$ cat src/rtl/hazard_ctrl_if.sv
// Bus between the ID-stage decode/compare logic and hazard_ctrl.
// Optional performance counters appear only when HAZARD_PERF_EN is defined.
interface hazard_ctrl_if;
   logic [4:0]  ifid_rs;
   logic [4:0]  ifid_rt;
   logic        ifid_uses_rt;
   logic        ifid_branch;
   logic        id_redirect;
   logic        idex_memread;
   logic        idex_regwrite;
   logic [4:0]  idex_rd;
   logic        exmem_memread;
   logic [4:0]  exmem_rd;
   logic        imem_ready;
   logic        c_PCWrite;
   logic        c_PCSrc;
   logic        c_IFIDWrite;
   logic        c_IFIDFlush;
   logic        c_IDEXBubble;
   logic        fetch_err;
`ifdef HAZARD_PERF_EN
   logic [15:0] stall_cycles;
   logic [15:0] flush_count;
   logic [15:0] imem_wait_cycles;
`endif

   // Pipeline side: drives decode/compare info, receives sequencing controls
   modport master (
`ifdef HAZARD_PERF_EN
      input  stall_cycles, flush_count, imem_wait_cycles,
`endif
      output ifid_rs, ifid_rt, ifid_uses_rt, ifid_branch, id_redirect,
      output idex_memread, idex_regwrite, idex_rd, exmem_memread, exmem_rd,
      output imem_ready,
      input  c_PCWrite, c_PCSrc, c_IFIDWrite, c_IFIDFlush, c_IDEXBubble, fetch_err
   );

   // Controller side
   modport slave (
`ifdef HAZARD_PERF_EN
      output stall_cycles, flush_count, imem_wait_cycles,
`endif
      input  ifid_rs, ifid_rt, ifid_uses_rt, ifid_branch, id_redirect,
      input  idex_memread, idex_regwrite, idex_rd, exmem_memread, exmem_rd,
      input  imem_ready,
      output c_PCWrite, c_PCSrc, c_IFIDWrite, c_IFIDFlush, c_IDEXBubble, fetch_err
   );
endinterface

$ cat src/rtl/hazard_ctrl.sv
// IF/ID sequencing controller: load-use and branch stalls, redirect flushes,
// instruction-memory wait states and fetch timeout.
// Optional macro HAZARD_PERF_EN adds saturating 16-bit performance counters.
module hazard_ctrl #(
   parameter int unsigned MAX_IMEM_WAIT = 15,
   parameter int unsigned CNT_W         = 2
) (
   input  logic         clk,
   input  logic         rst_n,
   hazard_ctrl_if.slave bus
);
   localparam int unsigned WAIT_W = $clog2(MAX_IMEM_WAIT + 1);

   typedef enum logic [1:0] {RUN, STALL, HALT} state_e;

   state_e              state_q, state_d;
   logic [CNT_W-1:0]    stall_cnt_q, stall_cnt_d;
   logic [WAIT_W-1:0]   wait_cnt_q, wait_cnt_d;
   logic [WAIT_W-1:0]   wait_inc;
   logic                fetch_err_q, fetch_err_d;

   logic m_idex, m_exmem, need2, need1;
   logic pc_write, pc_src, ifid_write, ifid_flush, idex_bubble;
   logic redirect_taken;

   // Register 0 is hardwired, so it can never create a dependency
   function automatic logic reg_match(input logic [4:0] rd, input logic [4:0] rs,
                                      input logic [4:0] rt, input logic uses_rt);
      return (rd != 5'd0) && ((rd == rs) || (uses_rt && (rd == rt)));
   endfunction

   // Stall need: 2 for a branch waiting on a load in EX, 1 for the shorter cases
   always_comb begin
      m_idex  = reg_match(bus.idex_rd,  bus.ifid_rs, bus.ifid_rt, bus.ifid_uses_rt);
      m_exmem = reg_match(bus.exmem_rd, bus.ifid_rs, bus.ifid_rt, bus.ifid_uses_rt);
      need2   = bus.ifid_branch & bus.idex_memread & m_idex;
      need1   = (bus.ifid_branch & bus.idex_regwrite & m_idex)
              | (bus.ifid_branch & bus.exmem_memread & m_exmem)
              | (~bus.ifid_branch & bus.idex_memread & m_idex);
      wait_inc = wait_cnt_q + WAIT_W'(1);
   end

   // State and counter registers
   always_ff @(posedge clk or negedge rst_n) begin
      if (!rst_n) begin
         state_q     <= RUN;
         stall_cnt_q <= '0;
         wait_cnt_q  <= '0;
         fetch_err_q <= 1'b0;
      end else begin
         state_q     <= state_d;
         stall_cnt_q <= stall_cnt_d;
         wait_cnt_q  <= wait_cnt_d;
         fetch_err_q <= fetch_err_d;
      end
   end

   // Next-state and combinational control outputs; priority stall > redirect > imem wait
   always_comb begin
      state_d        = state_q;
      stall_cnt_d    = stall_cnt_q;
      wait_cnt_d     = wait_cnt_q;
      fetch_err_d    = fetch_err_q;
      pc_write       = 1'b0;
      pc_src         = 1'b0;
      ifid_write     = 1'b0;
      ifid_flush     = 1'b0;
      idex_bubble    = 1'b0;
      redirect_taken = 1'b0;
      case (state_q)
         RUN: begin
            if (need2 || need1) begin
               idex_bubble = 1'b1;
               if (need2) begin
                  state_d     = STALL;
                  stall_cnt_d = CNT_W'(1);
               end
            end else if (bus.id_redirect) begin
               pc_write       = 1'b1;
               pc_src         = 1'b1;
               ifid_write     = 1'b1;
               ifid_flush     = 1'b1;
               redirect_taken = 1'b1;
               wait_cnt_d     = '0;
            end else if (bus.imem_ready) begin
               pc_write   = 1'b1;
               ifid_write = 1'b1;
               wait_cnt_d = '0;
            end else begin
               ifid_write = 1'b1;
               ifid_flush = 1'b1;
               wait_cnt_d = wait_inc;
               if (wait_inc == WAIT_W'(MAX_IMEM_WAIT)) begin
                  fetch_err_d = 1'b1;
                  state_d     = HALT;
               end
            end
         end
         STALL: begin
            idex_bubble = 1'b1;
            stall_cnt_d = stall_cnt_q - CNT_W'(1);
            if (stall_cnt_q == CNT_W'(1)) state_d = RUN;
         end
         HALT: begin
            idex_bubble = 1'b1;
         end
         default: state_d = RUN;
      endcase
      // Reset holds the front end with a nop in ID and a bubble in EX
      if (!rst_n) begin
         pc_write       = 1'b0;
         pc_src         = 1'b0;
         ifid_write     = 1'b0;
         ifid_flush     = 1'b1;
         idex_bubble    = 1'b1;
         redirect_taken = 1'b0;
      end
   end

   assign bus.c_PCWrite    = pc_write;
   assign bus.c_PCSrc      = pc_src;
   assign bus.c_IFIDWrite  = ifid_write;
   assign bus.c_IFIDFlush  = ifid_flush;
   assign bus.c_IDEXBubble = idex_bubble;
   assign bus.fetch_err    = fetch_err_q;

`ifdef HAZARD_PERF_EN
   localparam int unsigned PERF_W = 16;
   logic [PERF_W-1:0] stall_cycles_q, flush_count_q, imem_wait_cycles_q;

   // Saturating event counters
   always_ff @(posedge clk or negedge rst_n) begin
      if (!rst_n) begin
         stall_cycles_q     <= '0;
         flush_count_q      <= '0;
         imem_wait_cycles_q <= '0;
      end else begin
         if (idex_bubble && (state_q != HALT) && (stall_cycles_q != '1))
            stall_cycles_q <= stall_cycles_q + PERF_W'(1);
         if (redirect_taken && (flush_count_q != '1))
            flush_count_q <= flush_count_q + PERF_W'(1);
         if ((state_q == RUN) && !bus.imem_ready && (imem_wait_cycles_q != '1))
            imem_wait_cycles_q <= imem_wait_cycles_q + PERF_W'(1);
      end
   end

   assign bus.stall_cycles     = stall_cycles_q;
   assign bus.flush_count      = flush_count_q;
   assign bus.imem_wait_cycles = imem_wait_cycles_q;
`endif
endmodule
$ cat src/flat_wrapper.sv
// flat-port wrapper written by rule: the top's interface ports become plain ports
module hazard_ctrl_flat 
#(
   parameter int unsigned MAX_IMEM_WAIT = 15,
   parameter int unsigned CNT_W         = 2
)
  (clk, rst_n, bus_ifid_rs, bus_ifid_rt, bus_ifid_uses_rt, bus_ifid_branch, bus_id_redirect, bus_idex_memread, bus_idex_regwrite, bus_idex_rd, bus_exmem_memread, bus_exmem_rd, bus_imem_ready, bus_c_PCWrite, bus_c_PCSrc, bus_c_IFIDWrite, bus_c_IFIDFlush, bus_c_IDEXBubble, bus_fetch_err);
  hazard_ctrl_if bus_i ();
  input  logic clk;
  input  logic rst_n;
  input wire logic [$bits(bus_i.ifid_rs)-1:0] bus_ifid_rs;
  input wire logic [$bits(bus_i.ifid_rt)-1:0] bus_ifid_rt;
  input wire logic [$bits(bus_i.ifid_uses_rt)-1:0] bus_ifid_uses_rt;
  input wire logic [$bits(bus_i.ifid_branch)-1:0] bus_ifid_branch;
  input wire logic [$bits(bus_i.id_redirect)-1:0] bus_id_redirect;
  input wire logic [$bits(bus_i.idex_memread)-1:0] bus_idex_memread;
  input wire logic [$bits(bus_i.idex_regwrite)-1:0] bus_idex_regwrite;
  input wire logic [$bits(bus_i.idex_rd)-1:0] bus_idex_rd;
  input wire logic [$bits(bus_i.exmem_memread)-1:0] bus_exmem_memread;
  input wire logic [$bits(bus_i.exmem_rd)-1:0] bus_exmem_rd;
  input wire logic [$bits(bus_i.imem_ready)-1:0] bus_imem_ready;
  output wire logic [$bits(bus_i.c_PCWrite)-1:0] bus_c_PCWrite;
  output wire logic [$bits(bus_i.c_PCSrc)-1:0] bus_c_PCSrc;
  output wire logic [$bits(bus_i.c_IFIDWrite)-1:0] bus_c_IFIDWrite;
  output wire logic [$bits(bus_i.c_IFIDFlush)-1:0] bus_c_IFIDFlush;
  output wire logic [$bits(bus_i.c_IDEXBubble)-1:0] bus_c_IDEXBubble;
  output wire logic [$bits(bus_i.fetch_err)-1:0] bus_fetch_err;
  assign bus_i.ifid_rs = bus_ifid_rs;
  assign bus_i.ifid_rt = bus_ifid_rt;
  assign bus_i.ifid_uses_rt = bus_ifid_uses_rt;
  assign bus_i.ifid_branch = bus_ifid_branch;
  assign bus_i.id_redirect = bus_id_redirect;
  assign bus_i.idex_memread = bus_idex_memread;
  assign bus_i.idex_regwrite = bus_idex_regwrite;
  assign bus_i.idex_rd = bus_idex_rd;
  assign bus_i.exmem_memread = bus_exmem_memread;
  assign bus_i.exmem_rd = bus_exmem_rd;
  assign bus_i.imem_ready = bus_imem_ready;
  assign bus_c_PCWrite = bus_i.c_PCWrite;
  assign bus_c_PCSrc = bus_i.c_PCSrc;
  assign bus_c_IFIDWrite = bus_i.c_IFIDWrite;
  assign bus_c_IFIDFlush = bus_i.c_IFIDFlush;
  assign bus_c_IDEXBubble = bus_i.c_IDEXBubble;
  assign bus_fetch_err = bus_i.fetch_err;
  hazard_ctrl #(.MAX_IMEM_WAIT(MAX_IMEM_WAIT), .CNT_W(CNT_W)) u_core (.clk(clk), .rst_n(rst_n), .bus(bus_i));
endmodule
$ cat config.mk
export PLATFORM = asap7
export DESIGN_NAME = hazard_ctrl_flat
export DESIGN_NICKNAME = d
export VERILOG_FILES = /design/src/rtl/hazard_ctrl_if.sv /design/src/rtl/hazard_ctrl.sv /design/src/flat_wrapper.sv
export SDC_FILE = /design/constraint.sdc
export NUM_CORES = 1
export LEC_CHECK = 0
export BUFFER_PORTS_ARGS = -buffer_cell BUFx2_ASAP7_75t_R
export CAP_MARGIN = 20
export CORE_MARGIN = 1.5
export CORE_UTILIZATION = 50
export CORNER = TC
export DETAILED_ROUTE_END_ITERATION = 6
export MAX_ROUTING_LAYER = M5
export PLACE_DENSITY = 0.81
export SLEW_MARGIN = 5
export SYNTH_ARGS = -nofsm -noshare
export SYNTH_HDL_FRONTEND = slang
export SYNTH_SLANG_ARGS = --single-unit
export TNS_END_PERCENT = 1
$ cat constraint.sdc
# times in ps, capacitances in fF
create_clock -name clk -period 251 [get_ports clk]
set_input_delay 12.55 -clock clk [delete_from_list [all_inputs] [get_ports clk]]
set_output_delay 12.55 -clock clk [all_outputs]
set_load 5 [all_outputs]
# Word level (Yosys, flattened, before mapping)
# Cells that the tools add are included.
[totals]
reg_bits = 9
inputBits = 29
out_inout_bits = 6
wordCells = 83
[classes]
addsub = 2
eq_ne = 15
muxes = 31
bitwise = 15
n_reduce_logical = 16
[op_table]
columns = ["operator", "count"]
rows = [
  ["$eq A5 B5 Y1", 4],
  ["$mux W1", 19],
  ["$mux W2", 7],
  ["$reduce_bool A5 Y1", 2],
  ["$ne A3 B2 Y1 const B", 3],
  ["$and A1 B1 Y1", 8],
  ["$mux W4", 2],
  ["$ne A2 B1 Y1 const B", 3],
  ["$pmux W2 S3", 1],
  ["$reduce_and A6 Y1", 1],
  ["$not A1 Y1", 5],
  ["$reduce_and A5 Y1", 1],
  ["$add A4 B1 Y4 const B", 1],
  ["$eq A2 B1 Y1 const B", 2],
  ["$eq A4 B4 Y1 const B", 1],
  ["$logic_and A1 B1 Y1", 4],
  ["$pmux W2 S2", 1],
  ["$logic_or A1 B1 Y1", 3],
  ["$ne A3 B1 Y1 const B", 1],
  ["$reduce_and A3 Y1", 1],
  ["$eq A2 B2 Y1 const B", 1],
  ["$logic_not A2 Y1", 1],
  ["$or A1 B1 Y1", 2],
  ["$pmux W1 S2", 1],
  ["4 further kinds", 4],
]

# Longest topological paths before layout
# Gate-level depths: netlist of the first run.
[logic_depth]
depth_word = 11
ltp_mapped = 7
ltp_nobuf = 6

# Least setup slack after synthesis of the first run
# OpenSTA, ideal clock, no wires.
[synth_path]
kind = "input to output"
start = "input port bus_idex_rd[3]"
end = "output port bus_c_PCSrc"
arrival_ps = 224.9
t_required_ps = 238.4
setup_slack_ps = 13.6
path_stages = 7
path_buffers = 1
path_cell_list = "XNOR2x2 AND4x1 AO33x2 AO32x2 NOR3x2 BUFx6f AND3x2"
[synth_between]
elab_chain_cells = 11
elab_cells_between_ends = 15
cone_classes = "eq/ne: 2; mux: 3; bitwise: 5; reduce/logical: 5"
[synth_lines]
columns = ["item", "line_no", "text"]
rows = [
  ["from (decl)", "flat_wrapper.sv:18", "input wire logic [$bits(bus_i.idex_rd)-1:0] bus_idex_rd;"],
  ["$eq A5 B5 Y1", "hazard_ctrl.sv:29", "return (rd != 5'd0) && ((rd == rs) || (uses_rt && (rd == rt)));"],
  ["$logic_and A1 B1 Y1", "hazard_ctrl.sv:29", ""],
  ["$logic_or A1 B1 Y1", "hazard_ctrl.sv:29", ""],
  ["$logic_and A1 B1 Y1 *", "hazard_ctrl.sv:29", ""],
  ["$and A1 B1 Y1", "hazard_ctrl.sv:37", "need1 = (bus.ifid_branch & bus.idex_regwrite & m_idex)"],
  ["$or A1 B1 Y1", "hazard_ctrl.sv:38", "| (bus.ifid_branch & bus.exmem_memread & m_exmem)"],
  ["$or A1 B1 Y1", "hazard_ctrl.sv:39", "| (~bus.ifid_branch & bus.idex_memread & m_idex);"],
  ["$logic_or A1 B1 Y1 *", "hazard_ctrl.sv:72", "if (need2 || need1) begin"],
  ["$mux W1 * (2 in a row)", "n/a", ""],
  ["$mux W1 *", "hazard_ctrl.sv:110", "if (!rst_n) begin"],
  ["to (decl)", "flat_wrapper.sv:23", "output wire logic [$bits(bus_i.c_PCSrc)-1:0] bus_c_PCSrc;"],
]
# Every way passes the cells marked *; elsewhere a longest branch is shown, timed or not.

# Worst setup path in the final report of the first run
[layout_path]
start = "input port bus_idex_rd[0]"
end = "output port bus_c_PCWrite"
[layout_between]
elab_chain_cells = 11
elab_cells_between_ends = 15
cone_classes = "eq/ne: 2; mux: 3; bitwise: 5; reduce/logical: 5"
[layout_lines]
columns = ["item", "line_no", "text"]
rows = [
  ["$eq A5 B5 Y1", "hazard_ctrl.sv:29", ""],
  ["$logic_and A1 B1 Y1", "hazard_ctrl.sv:29", ""],
  ["$logic_or A1 B1 Y1", "hazard_ctrl.sv:29", ""],
  ["$logic_and A1 B1 Y1 *", "hazard_ctrl.sv:29", ""],
  ["$and A1 B1 Y1", "hazard_ctrl.sv:37", ""],
  ["$or A1 B1 Y1", "hazard_ctrl.sv:38", ""],
  ["$or A1 B1 Y1", "hazard_ctrl.sv:39", ""],
  ["$logic_or A1 B1 Y1 *", "hazard_ctrl.sv:72", ""],
  ["$mux W1 *", "hazard_ctrl.sv:72", ""],
  ["$mux W1 *", "hazard_ctrl.sv:70", "case (state_q)"],
  ["$mux W1 *", "hazard_ctrl.sv:110", ""],
  ["to (decl)", "flat_wrapper.sv:22", "output wire logic [$bits(bus_i.c_PCWrite)-1:0] bus_c_PCWrite;"],
]
# Marked as above.

==> metrics, run 1 <==
H-tree depth=1; Clk pwr share=between 10% and 20%; Initial Util=between 50 and 60%; CP required=238 ps; final instance area=around 20 µm²; hold crit path type=in2async; Fillers=between 100 and 150; crit path buf inv count=2; outcome=finished with violations; Detailed Route WL=about 380 µm; Worst Path Arrival=242 ps; number of global-route vias before repair=around 1200; DR iter-0 viols=33; Setup crit start kind=input pin; CP endpoint kind=output port; sequential fraction of the synthesis area=between 20% and 30%; Power Total=roughly 240 µW; CTS tree=done; CTS buffer count=3; Die Span X=approximately 8.2 µm; Slew headroom=approximately 82%; worst slew pin tran=between 50 and 60 ps; largest fanout on the critical path=5; synthesis-to-finish area growth=49.67%; Clock Path Buffers=2; total core area=roughly 25 µm²; CP cell instances=BUFx12f > XNOR2x2 > AND4x1 > AO33x2 > AO32x2 > NOR3x2 > OA211x2 > BUFx6f; Final Hold Vio Count=0; remaining antenna violation count after routing=0; CP Depth=8; fin nets=about 180; Avg Inst Size Synth=0.1343 µm²; first-pass GRT wire length=about 560 µm; Root Driver=BUFx2; synthesized flop and latch total=9; Pre-antenna DRT Iters=4; Critical-path top delay cell=OA211x2; DR DRC count=0; Max Cap Violations=0; Sw Pwr=~94 µW; CTS clk-pin slew, worst paths=approximately 18 ps; HPWL Detailed=around 270 µm; critical path's top delay family=compound AO/OA/AOI/OAI gates; top cells by area, synth=DFFASRHQNx1 26%, XNOR2x2 24%, AO21x1 4.6%; Overall Global Routing Usage=just under 9%; CTS sink count=9; via count=1203; final setup margin=-3.434 ps; failing checks=negative setup slack; dpl cell area=approximately 18 µm²; Final Slew Violations=0; final setup fails=2; f_max=around 4000 MHz; # port buffers=34; vias per cell=between 6 and 7; Flop pwr share=a little under a quarter; Post-Synthesis Cells=99; largest net degree at the start of global routing=10; chip height=8.156 µm; slowest stage delay, CP=between 40 and 50 ps; ant diodes=0; post-layout minimum cycle time=between 200 and 300 ps; Pint=~140 µW; drt wl/cell=1.974 µm; post-synth top area cell=DFFASRHQNx1; worst reg2reg path depth=5; total gr overflow=0; Worst-Skew Late Latency=39 ps; Gate power share=63.8%; RSZ-0062 raised after global routing=yes; VDD IR-drop max=6850 µV; RePlAce Congestion=between 0.5 and 0.6; Synth Cell Area=13.30 µm²; switching part of the total=approximately two fifths; Yosys warning count=1; fraction of final layout cells with drive strength greater than 1=between 60% and 70%; Synth top area share=25.66%; Power Density=about 12000 nW/µm²; CP Class=in2out; Site Rows=18; boundary pin count=35; full die area=approximately 67 µm²; number of library cell types mapped by synthesis=30; period utilization=101.4%; Leak=roughly 0.017 µW; clk_skew=2.370 ps
-- path summary, 6_finish.rpt --
| path | start | slack [ps] | to |
|---|---|---|---|
| max in group asynchronous | rst_n | 220 | u_core.stall_cnt_q[1] |
| hold reg to reg | u_core.stall_cnt_q[1] | 62 | u_core.stall_cnt_q[1] |
| setup reg to reg | u_core.state_q[1] | 49 | u_core.state_q[1] |
| min in group clk | bus_id_redirect | 40 | u_core.wait_cnt_q[2] |
| setup / recovery | bus_idex_rd[0] | -3 | bus_c_PCWrite |
| hold / removal | rst_n | 11 | u_core.wait_cnt_q[1] |
-- cell usage after synthesis --
library cell,count
XNOR2x2,20
INVx1,12
DFFASRHQNx1,9
AO21x1,7
AND3x1,6
AND2x2,5
OA21x2,5
AO221x2,3
NAND2x1,3
NOR2x1,3
OR3x1,3
AND4x1,2
AND5x1,2
OAI21x1,2
OR5x2,2
AND3x2,1
AND4x2,1
AO22x2,1
AO32x2,1
AO33x2,1
AOI21x1,1
BUFx2,1
BUFx3,1
BUFx6f,1
NOR3x2,1
OA211x2,1
OAI22x1,1
OR2x2,1
OR4x2,1
TIEHIx1,1
-- layout make-up --
| type | count | area (µm²) | area share (%) |
|---|---|---|---|
| clock buffer | 4 | 0.2916 | 1.465 |
| tie | 9 | 0.3937 | 1.978 |
| tap | 36 | 1.050 | 5.275 |
| multi-input combinational | 74 | 9.069 | 45.57 |
| inverter | 12 | 0.5249 | 2.637 |
| sequential | 9 | 3.412 | 17.14 |
| timing repair buffer | 46 | 5.161 | 25.93 |
-- tightest hold or removal path, stage by stage --
cell and delay (ps):
BUFx2 13, BUFx2 22, BUFx2 33
-- layout by cell type (no fill, tap or decap) --
cell type / n
AND2x2: 5
AND3x1: 6
AND3x2: 1
AND4x1: 2
AND4x2: 1
AND5x1: 2
AO21x1: 7
AO221x2: 3
AO22x2: 1
AO32x2: 1
AO33x2: 1
AOI21x1: 1
BUFx12f: 5
BUFx2: 24
BUFx3: 11
BUFx4f: 1
BUFx6f: 9
DFFASRHQNx1: 9
INVx1: 12
NAND2x1: 2
NAND2x2: 1
NOR2x1: 3
NOR3x2: 1
OA211x2: 1
OA21x2: 5
OAI21x1: 2
OAI22x1: 1
OR2x2: 1
OR3x1: 3
OR4x2: 1
OR5x2: 2
TIEHIx1: 9
XNOR2x2: 20
-- power by group through the flow --
stage | clock (µW) | combinational (µW) | sequential (µW)
6_report | 30.8 | 151 | 55.1
5_1_grt | 33.0 | 156 | 55.6
4_1_cts | 30.9 | 146 | 53.9
3_5_place_dp | 0 | 131 | 54.6
3_3_place_gp | 0 | 129 | 54.1
2_1_floorplan | 0 | 108 | 51.2
-- per-stage QoR --
step | setup WS, ps | hold slack, ps | TNS, ps | util (%) | instances
after global routing | -8.674 | 11.42 | -21.99 | 79.82 | 190
after global placement | -17.55 | 18.26 | -60.84 | 70.47 | 182
after detailed placement | -19.53 | 18.08 | -70.40 | 70.47 | 182
after CTS | 0.3295 | 11.81 | 0 | 78.19 | 190
final | -3.434 | 11.23 | -5.830 | 79.82 | 190
after floorplan | 13.60 | -8.613 | 0 | - | 107
-- flip-flops by register name, indices dropped and copies added, names as in the netlist --
| register | flops |
|---|---|
| u_core.wait_cnt_q | 4 |
| u_core.state_q | 2 |
| u_core.bus.fetch_err | 1 |
| u_core.stall_cnt_q | 2 |
-- logic make-up after synthesis --
family,share of synthesized area [%]
other,0.3289
AO/OA/AOI/OAI,19.85
flip-flops,25.66
AND/OR/NAND/NOR,23.79
XOR/XNOR,24.12
buffers and inverters,6.250
-- routing by layer --
layer,GRT usage [%],vias to the layer above,routed length [µm],part of all wire (%)
M6,-,0,0,0
M4,2.318,34,25,6.7
M2,12.57,626,118,31
M5,4.712,0,47,13
M3,13.15,95,182,49
M7,-,-,0,0
M1,-,448,-,-
-- what timing repair did --
action                                  in CTS  in global routing
setup buffers                                2                  0
endpoints found under the setup margin       4                  4
endpoints found under the hold margin        9                  0
gates resized for setup                     44                  7
pin swaps                                   15                  4
cloned                                       0                  0
hold buffers                                 2                  0
Power figures use the tool's default switching activity.
==> inputs of run 2 (changes only) <==
--- a/config.mk
+++ b/config.mk
@@ -7,12 +7,14 @@
 export LEC_CHECK = 0
 export BUFFER_PORTS_ARGS = -buffer_cell BUFx2_ASAP7_75t_R
 export CAP_MARGIN = 20
+export CELL_PAD_IN_SITES_DETAIL_PLACEMENT = 1
+export CELL_PAD_IN_SITES_GLOBAL_PLACEMENT = 2
 export CORE_MARGIN = 1.5
-export CORE_UTILIZATION = 50
+export CORE_UTILIZATION = 32
 export CORNER = TC
 export DETAILED_ROUTE_END_ITERATION = 6
 export MAX_ROUTING_LAYER = M5
-export PLACE_DENSITY = 0.81
+export PLACE_DENSITY = 0.83
 export SLEW_MARGIN = 5
 export SYNTH_ARGS = -nofsm -noshare
 export SYNTH_HDL_FRONTEND = slang
==> run 2 against run 1 <==
Effect of this change: the run still ends with negative setup slack unresolved; clock power up 50%; register-to-register slack worse by 2 ps; non-clock buffer count up 4; fmax up 0.63%; routed wire length is 3.7% lower; die area grew 34%; sequential power rose by 0.9%; critical path depth did not move; cell count up 7.4%; highest routed layer unchanged.
==> metrics, run 2 (synthesis gave the netlist of run 1 again) <==
failing checks=negative setup slack; Clock Path Buffers=2 (unchanged); Setup crit end=bus_c_PCWrite; boundary pin count=35 (unchanged); total gr overflow=0 (unchanged); period utilization=100.7% (-0.63 points); critical path's top delay family=compound AO/OA/AOI/OAI gates; final setup fails=1 (-1); Crit. Startpoint=bus_idex_rd[3]; CTS sink count=9 (unchanged); largest fanout on the critical path=6 (+1); RePlAce Congestion=0.5717 (+1.7%); Critical-path top delay cell=OA211x2; drt wl/cell=1.770 µm (-10%); Placed Cells=195 (+7.1%); vias per cell=5.534 (-13%); worst reg2reg path depth=4 (-1); CP required=238 ps (about the same); largest registers=u_core.wait_cnt_q (4), u_core.stall_cnt_q (2), u_core.state_q (2); ant diodes=0 (unchanged); post-layout minimum cycle time=252.8 ps (-1.591 ps); Final Slew Violations=0 (unchanged); Final Hold Vio Count=0 (unchanged); Worst-Skew Late Latency=41 ps (+2 ps); number of global-route vias before repair=1259 (+6.3%); CP Depth=8 (unchanged); Root Driver=BUFx2; synthesis-to-finish area growth=55.70%; Leak=0.01825 µW (+4.8%); Fillers=285 (+130%); most frequent cells in the layout=21 x BUFx2, 20 x XNOR2x2, 16 x BUFx3; VDD IR-drop max=2876 µV (-58%); final setup margin=-1.843 ps (+1.591 ps); DR iter-0 viols=11 (-67%); CTS buffer count=3 (unchanged); RSZ-0062 raised after global routing=yes; pre-CTS WS=-19.97 ps (-0.4395 ps); Overall Global Routing Usage=6.752% (-1.9 points); Power Density=12320 nW/µm² (+3.5%); Worst Path Arrival=240 ps (-2 ps); clk_skew=3.867 ps (+1.497 ps); CTS tree=done; Detailed Route WL=361 µm (-3.7%); largest net degree at the start of global routing=10 (unchanged); Setup crit start kind=input pin; leading cell type in the layout, fill and taps excluded=BUFx2; Pre-antenna DRT Iters=3 (-1); remaining antenna violation count after routing=0 (unchanged); crit path buf inv count=2 (unchanged); CTS clk-pin slew, worst paths=22 ps (+4 ps); DR DRC count=0 (unchanged); total core area=39.91 µm² (+60%); CP cell instances=BUFx12f > XNOR2x2 > AND4x1 > AO33x2 > AO32x2 > NOR3x2 > OA211x2 > BUFx6f; H-tree depth=1 (unchanged); fraction of final layout cells with drive strength greater than 1=62.66% (+0.97 points); Site Rows=23 (+5); # port buffers=34 (unchanged); via count=1129 (-6.2%); Slew headroom=82.12% (about the same); Largest register FFs=4 (unchanged); FF-to-FF End=u_core.wait_cnt_q[3]; hold crit path type=in2async; worst slew pin tran=57.22 ps (+0.08911 ps); CP Class=in2out; chip height=9.446 µm (+16%); CP endpoint kind=output port; full die area=89.23 µm² (+34%); Max Cap Violations=0 (unchanged); slowest stage delay, CP=43 ps (about the same); worst r2r src=u_core.wait_cnt_q[0]; outcome=finished with violations; Largest Register=u_core.wait_cnt_q; fin nets=188 (+2.2%); Die Span X=9.446 µm (+16%); HPWL Detailed=301.8 µm (+11%); R2R setup slack=46 ps (-2 ps); Initial Util=33.32% (-20 points); Non-Filler Instances=204 (+7.4%); first-pass GRT wire length=575 µm (+2.0%); f_max=3955 MHz (+0.63%)
## run 2: cell types whose count changed in the layout (fill, tap and decap cells not counted), sizes merged
cell  delta
BUF      +4
## run 2: tightest hold or removal path, cell delays in order
cell,delay [ps]
BUFx2,13
BUFx2,22
BUFx2,34
## run 2: what timing repair did
item | CTS | global route
resized for setup | 49 | 2
gates cloned | 0 | 0
hold buffers | 2 | 0
pin swaps | 15 | 1
endpoints found under the setup margin | 5 | 5
endpoints found under the hold margin | 9 | 0
setup buffers | 2 | 1
## run 2: metrics by stage
stage	TNS, ps	total power (µW)	util, %	area [µm²]	hold WS, ps
after detailed placement	-82.05	191.1	45.41	18.12	19.13
after global placement	-54.00	187.9	45.41	18.12	19.17
after floorplan	0	159.3	-	13.65	-8.613
after global routing	-12.92	265.1	51.88	20.70	9.672
final	-1.843	255.1	51.88	20.70	7.171
after CTS	-2.269	255.2	51.55	20.57	7.911
## run 2: per-layer routing
| metal | routed length (µm) | GRT usage, % | part of all wire (%) |
|---|---|---|---|
| M2 | 129 | 9.308 | 36 |
| M3 | 178 | 10.97 | 49 |
| M4 | 43 | 2.802 | 12 |
| M5 | 10 | 2.143 | 2.8 |
| M6 | 0 | - | 0 |
| M7 | 0 | - | 0 |
## run 2: power breakdown
part / internal, µW / total (µW) / switching [µW]
combinational: 86.8 / 153 / 66.7
clock: 28.8 / 46.1 / 17.2
sequential: 44.2 / 55.6 / 11.4
## run 2: area by class of cell
type,instances,area (µm²),area share [%]
repair buffers,50,5.540,26.76
inverters,12,0.5249,2.535
tie cells,9,0.3937,1.901
flip-flops and latches,9,3.412,16.48
multi-input cells,74,9.069,43.80
well taps,46,1.341,6.479
clock buffers,4,0.4228,2.042
## run 2: worst min path at each step
stage	start	endpoint	slack (ps)	cells after the start
floorplan	rst_n	u_core.bus.fetch_err	-9	0
global placement	rst_n	u_core.stall_cnt_q[0]	19	1
detailed placement	rst_n	u_core.bus.fetch_err	19	1
CTS	rst_n	u_core.stall_cnt_q[1]	8	3
global route	rst_n	u_core.stall_cnt_q[0]	10	3
finish	rst_n	u_core.stall_cnt_q[1]	7	3
==> inputs of run 3 (changes only) <==
--- a/config.mk
+++ b/config.mk
@@ -13,8 +13,11 @@
 export CORE_UTILIZATION = 32
 export CORNER = TC
 export DETAILED_ROUTE_END_ITERATION = 6
+export GPL_TIMING_DRIVEN = 0
 export MAX_ROUTING_LAYER = M5
 export PLACE_DENSITY = 0.83
+export SETUP_SLACK_MARGIN = 30.0
+export SKIP_LAST_GASP = 1
 export SLEW_MARGIN = 5
 export SYNTH_ARGS = -nofsm -noshare
 export SYNTH_HDL_FRONTEND = slang
==> run 3 against run 2 <==
Effect of this change: die area is the same; register-to-register slack worse by 6 ps; sequential share of layout area up 0.34 points; critical endpoint is now bus_c_IFIDFlush; critical path type unchanged; the flow still finishes with violations (negative setup slack); cell count decreased by 3.4%.
==> metrics, run 3 (synthesis gave the netlist of run 1 again) <==
outcome=finished with violations; failing checks=negative setup slack; Crit. Startpoint=bus_ifid_rt[0]; hold crit path type=in2async; ant diodes=0 (unchanged); DR DRC count=0 (unchanged); RSZ-0062 raised after global routing=yes; Clock Path Buffers=2 (unchanged); # port buffers=34 (unchanged); WL M3=173 µm (-2.8%); total core area=39.91 µm² (unchanged); via count=1152 (+2.0%); H-tree depth=1 (unchanged); Slew headroom=82.42% (+0.30 points); first-pass GRT wire length=574 µm (-0.17%); Non-Filler Instances=197 (-3.4%); boundary pin count=35 (unchanged); clk_skew=2.165 ps (-1.702 ps); vias per cell=5.848 (+5.7%); CP Class=in2out; Setup crit start kind=input pin; RePlAce Congestion=0.5071 (-11%); drt wl/cell=1.858 µm (+5.0%); DR iter-0 viols=25 (+14); Fillers=284 (-0.35%); final setup margin=-10.25 ps (-8.403 ps); final setup TNS=-46.12 ps (-44.28 ps); period utilization=104.1% (+3.3 points); CP endpoint kind=output port; Placed Cells=187 (-4.1%); final instance area=20.28 µm² (-2.0%); largest net degree at the start of global routing=10 (unchanged); CTS tree=done; chip height=9.446 µm (unchanged); Detailed Route WL=366 µm (+1.4%); number of global-route vias before repair=1183 (-6.0%); synthesis-to-finish area growth=52.52%; final setup fails=5 (+4); largest registers=u_core.wait_cnt_q (4), u_core.stall_cnt_q (2), u_core.state_q (2); Power Density=11850 nW/µm² (-3.9%); CTS buffer count=3 (unchanged); Leak=0.01745 µW (-4.4%); most frequent cells in the layout=26 x BUFx2, 20 x XNOR2x2, 12 x INVx1; remaining antenna violation count after routing=0 (unchanged); post-layout minimum cycle time=261.2 ps (+8.403 ps); Largest Register=u_core.wait_cnt_q; CTS clk-pin slew, worst paths=18 ps (-4 ps); Initial Util=33.32% (unchanged); Max Cap Violations=0 (unchanged); Worst-Skew Late Latency=39 ps (-2 ps); total gr overflow=0 (unchanged); fraction of final layout cells with drive strength greater than 1=61.59% (-1.1 points); worst slew pin tran=56.25 ps (-0.9676 ps); fin nets=181 (-3.7%); HPWL Detailed=286.2 µm (-5.2%); VDD IR-drop max=2192 µV (-24%); leading cell type in the layout, fill and taps excluded=BUFx2; Worst Path Arrival=249 ps (+8 ps); full die area=89.23 µm² (unchanged); CTS sink count=9 (unchanged); Final Hold Vio Count=0 (unchanged); M2 WL=121 µm (-6.2%); largest fanout on the critical path=7 (+1); Site Rows=23 (unchanged); dpl cell area=17.58 µm² (-3.0%); Pre-antenna DRT Iters=2 (-1); CP required=238 ps (about the same); Largest register FFs=4 (unchanged); Root Driver=BUFx2; worst r2r src=u_core.state_q[0]; Die Span X=9.446 µm (unchanged); WL M4=23 µm (-47%); pre-CTS WS=-39.46 ps (-19.49 ps); Final Slew Violations=0 (unchanged); f_max=3828 MHz (-3.2%); Overall Global Routing Usage=6.743% (-0.0083 points)
==> run 3: changes by cell type in the layout (fill, tap and decap cells not counted) <==
| cell | previous run | this run |
|---|---|---|
| BUFx3 | 16 | 6 |
| BUFx2 | 21 | 26 |
| BUFx4f | 3 | 0 |
| BUFx12f | 5 | 7 |
| AND3x2 | 1 | 0 |
| AND3x4 | 0 | 1 |
| AO21x1 | 7 | 6 |
| AO21x2 | 0 | 1 |
| BUFx10 | 1 | 0 |
==> run 3: power breakdown <==
group          internal [µW]  total, µW  switching [µW]
clock network           16.1       31.0            14.9
logic                   86.1        158            72.1
registers               44.3       51.0            6.77
==> run 3: timing repair <==
action,in CTS,in global routing
endpoints found under the hold margin,9,0
pin swaps,12,0
setup endpoints to repair,10,10
gates resized for setup,51,0
setup buffers,4,0
hold buffers,2,0
==> run 3: worst max-delay path, stage by stage <==
cell and delay [ps]:
BUFx12f 13, XNOR2x2 28, AND4x1 30, AO33x2 37, AO32x2 40, NOR3x2 16
BUFx6f 24, AO21x2 26, BUFx6f 20
==> run 3: through the flow <==
| step | utilization (%) | power [µW] | hold slack (ps) |
|---|---|---|---|
| 2_1_floorplan | - | 160.5 | -8.613 |
| 3_3_place_gp | 44.06 | 186.4 | 19.46 |
| 3_5_place_dp | 44.06 | 189.4 | 20.24 |
| 4_1_cts | 50.82 | 241.0 | 14.64 |
| 5_1_grt | 50.82 | 249.8 | 15.34 |
| 6_report | 50.82 | 240.3 | 15.40 |
==> run 3: final cells by class <==
class / instances / area, µm² / share of cell area, %
Buffer: 3 / 0.3062 / 1.510
Tie cell: 9 / 0.3937 / 1.941
Multi-Input combinational cell: 74 / 9.185 / 45.29
Clock buffer: 4 / 0.2916 / 1.438
Sequential cell: 9 / 3.412 / 16.82
Inverter: 12 / 0.5249 / 2.588
Tap cell: 46 / 1.341 / 6.614
Timing Repair Buffer: 40 / 4.826 / 23.80
==> run 3: routing by layer <==
layer,global-route usage [%],share of wire (%),vias to the layer above
M7,-,0,-
M6,-,0,0
M5,3.571,13,0
M4,1.791,6.3,36
M3,10.30,47,69
M2,9.724,33,605
M1,-,-,442
==> run 3: path summary, 6_finish.rpt <==
check	to	slack, ps	cells after the start
max	bus_c_IFIDFlush	-10	9
min	u_core.state_q[0]	15	3
max reg2reg	u_core.state_q[1]	41	6
min reg2reg	u_core.stall_cnt_q[1]	60	1
max in group asynchronous	u_core.wait_cnt_q[0]	217	3
min in group clk	u_core.wait_cnt_q[0]	39	5
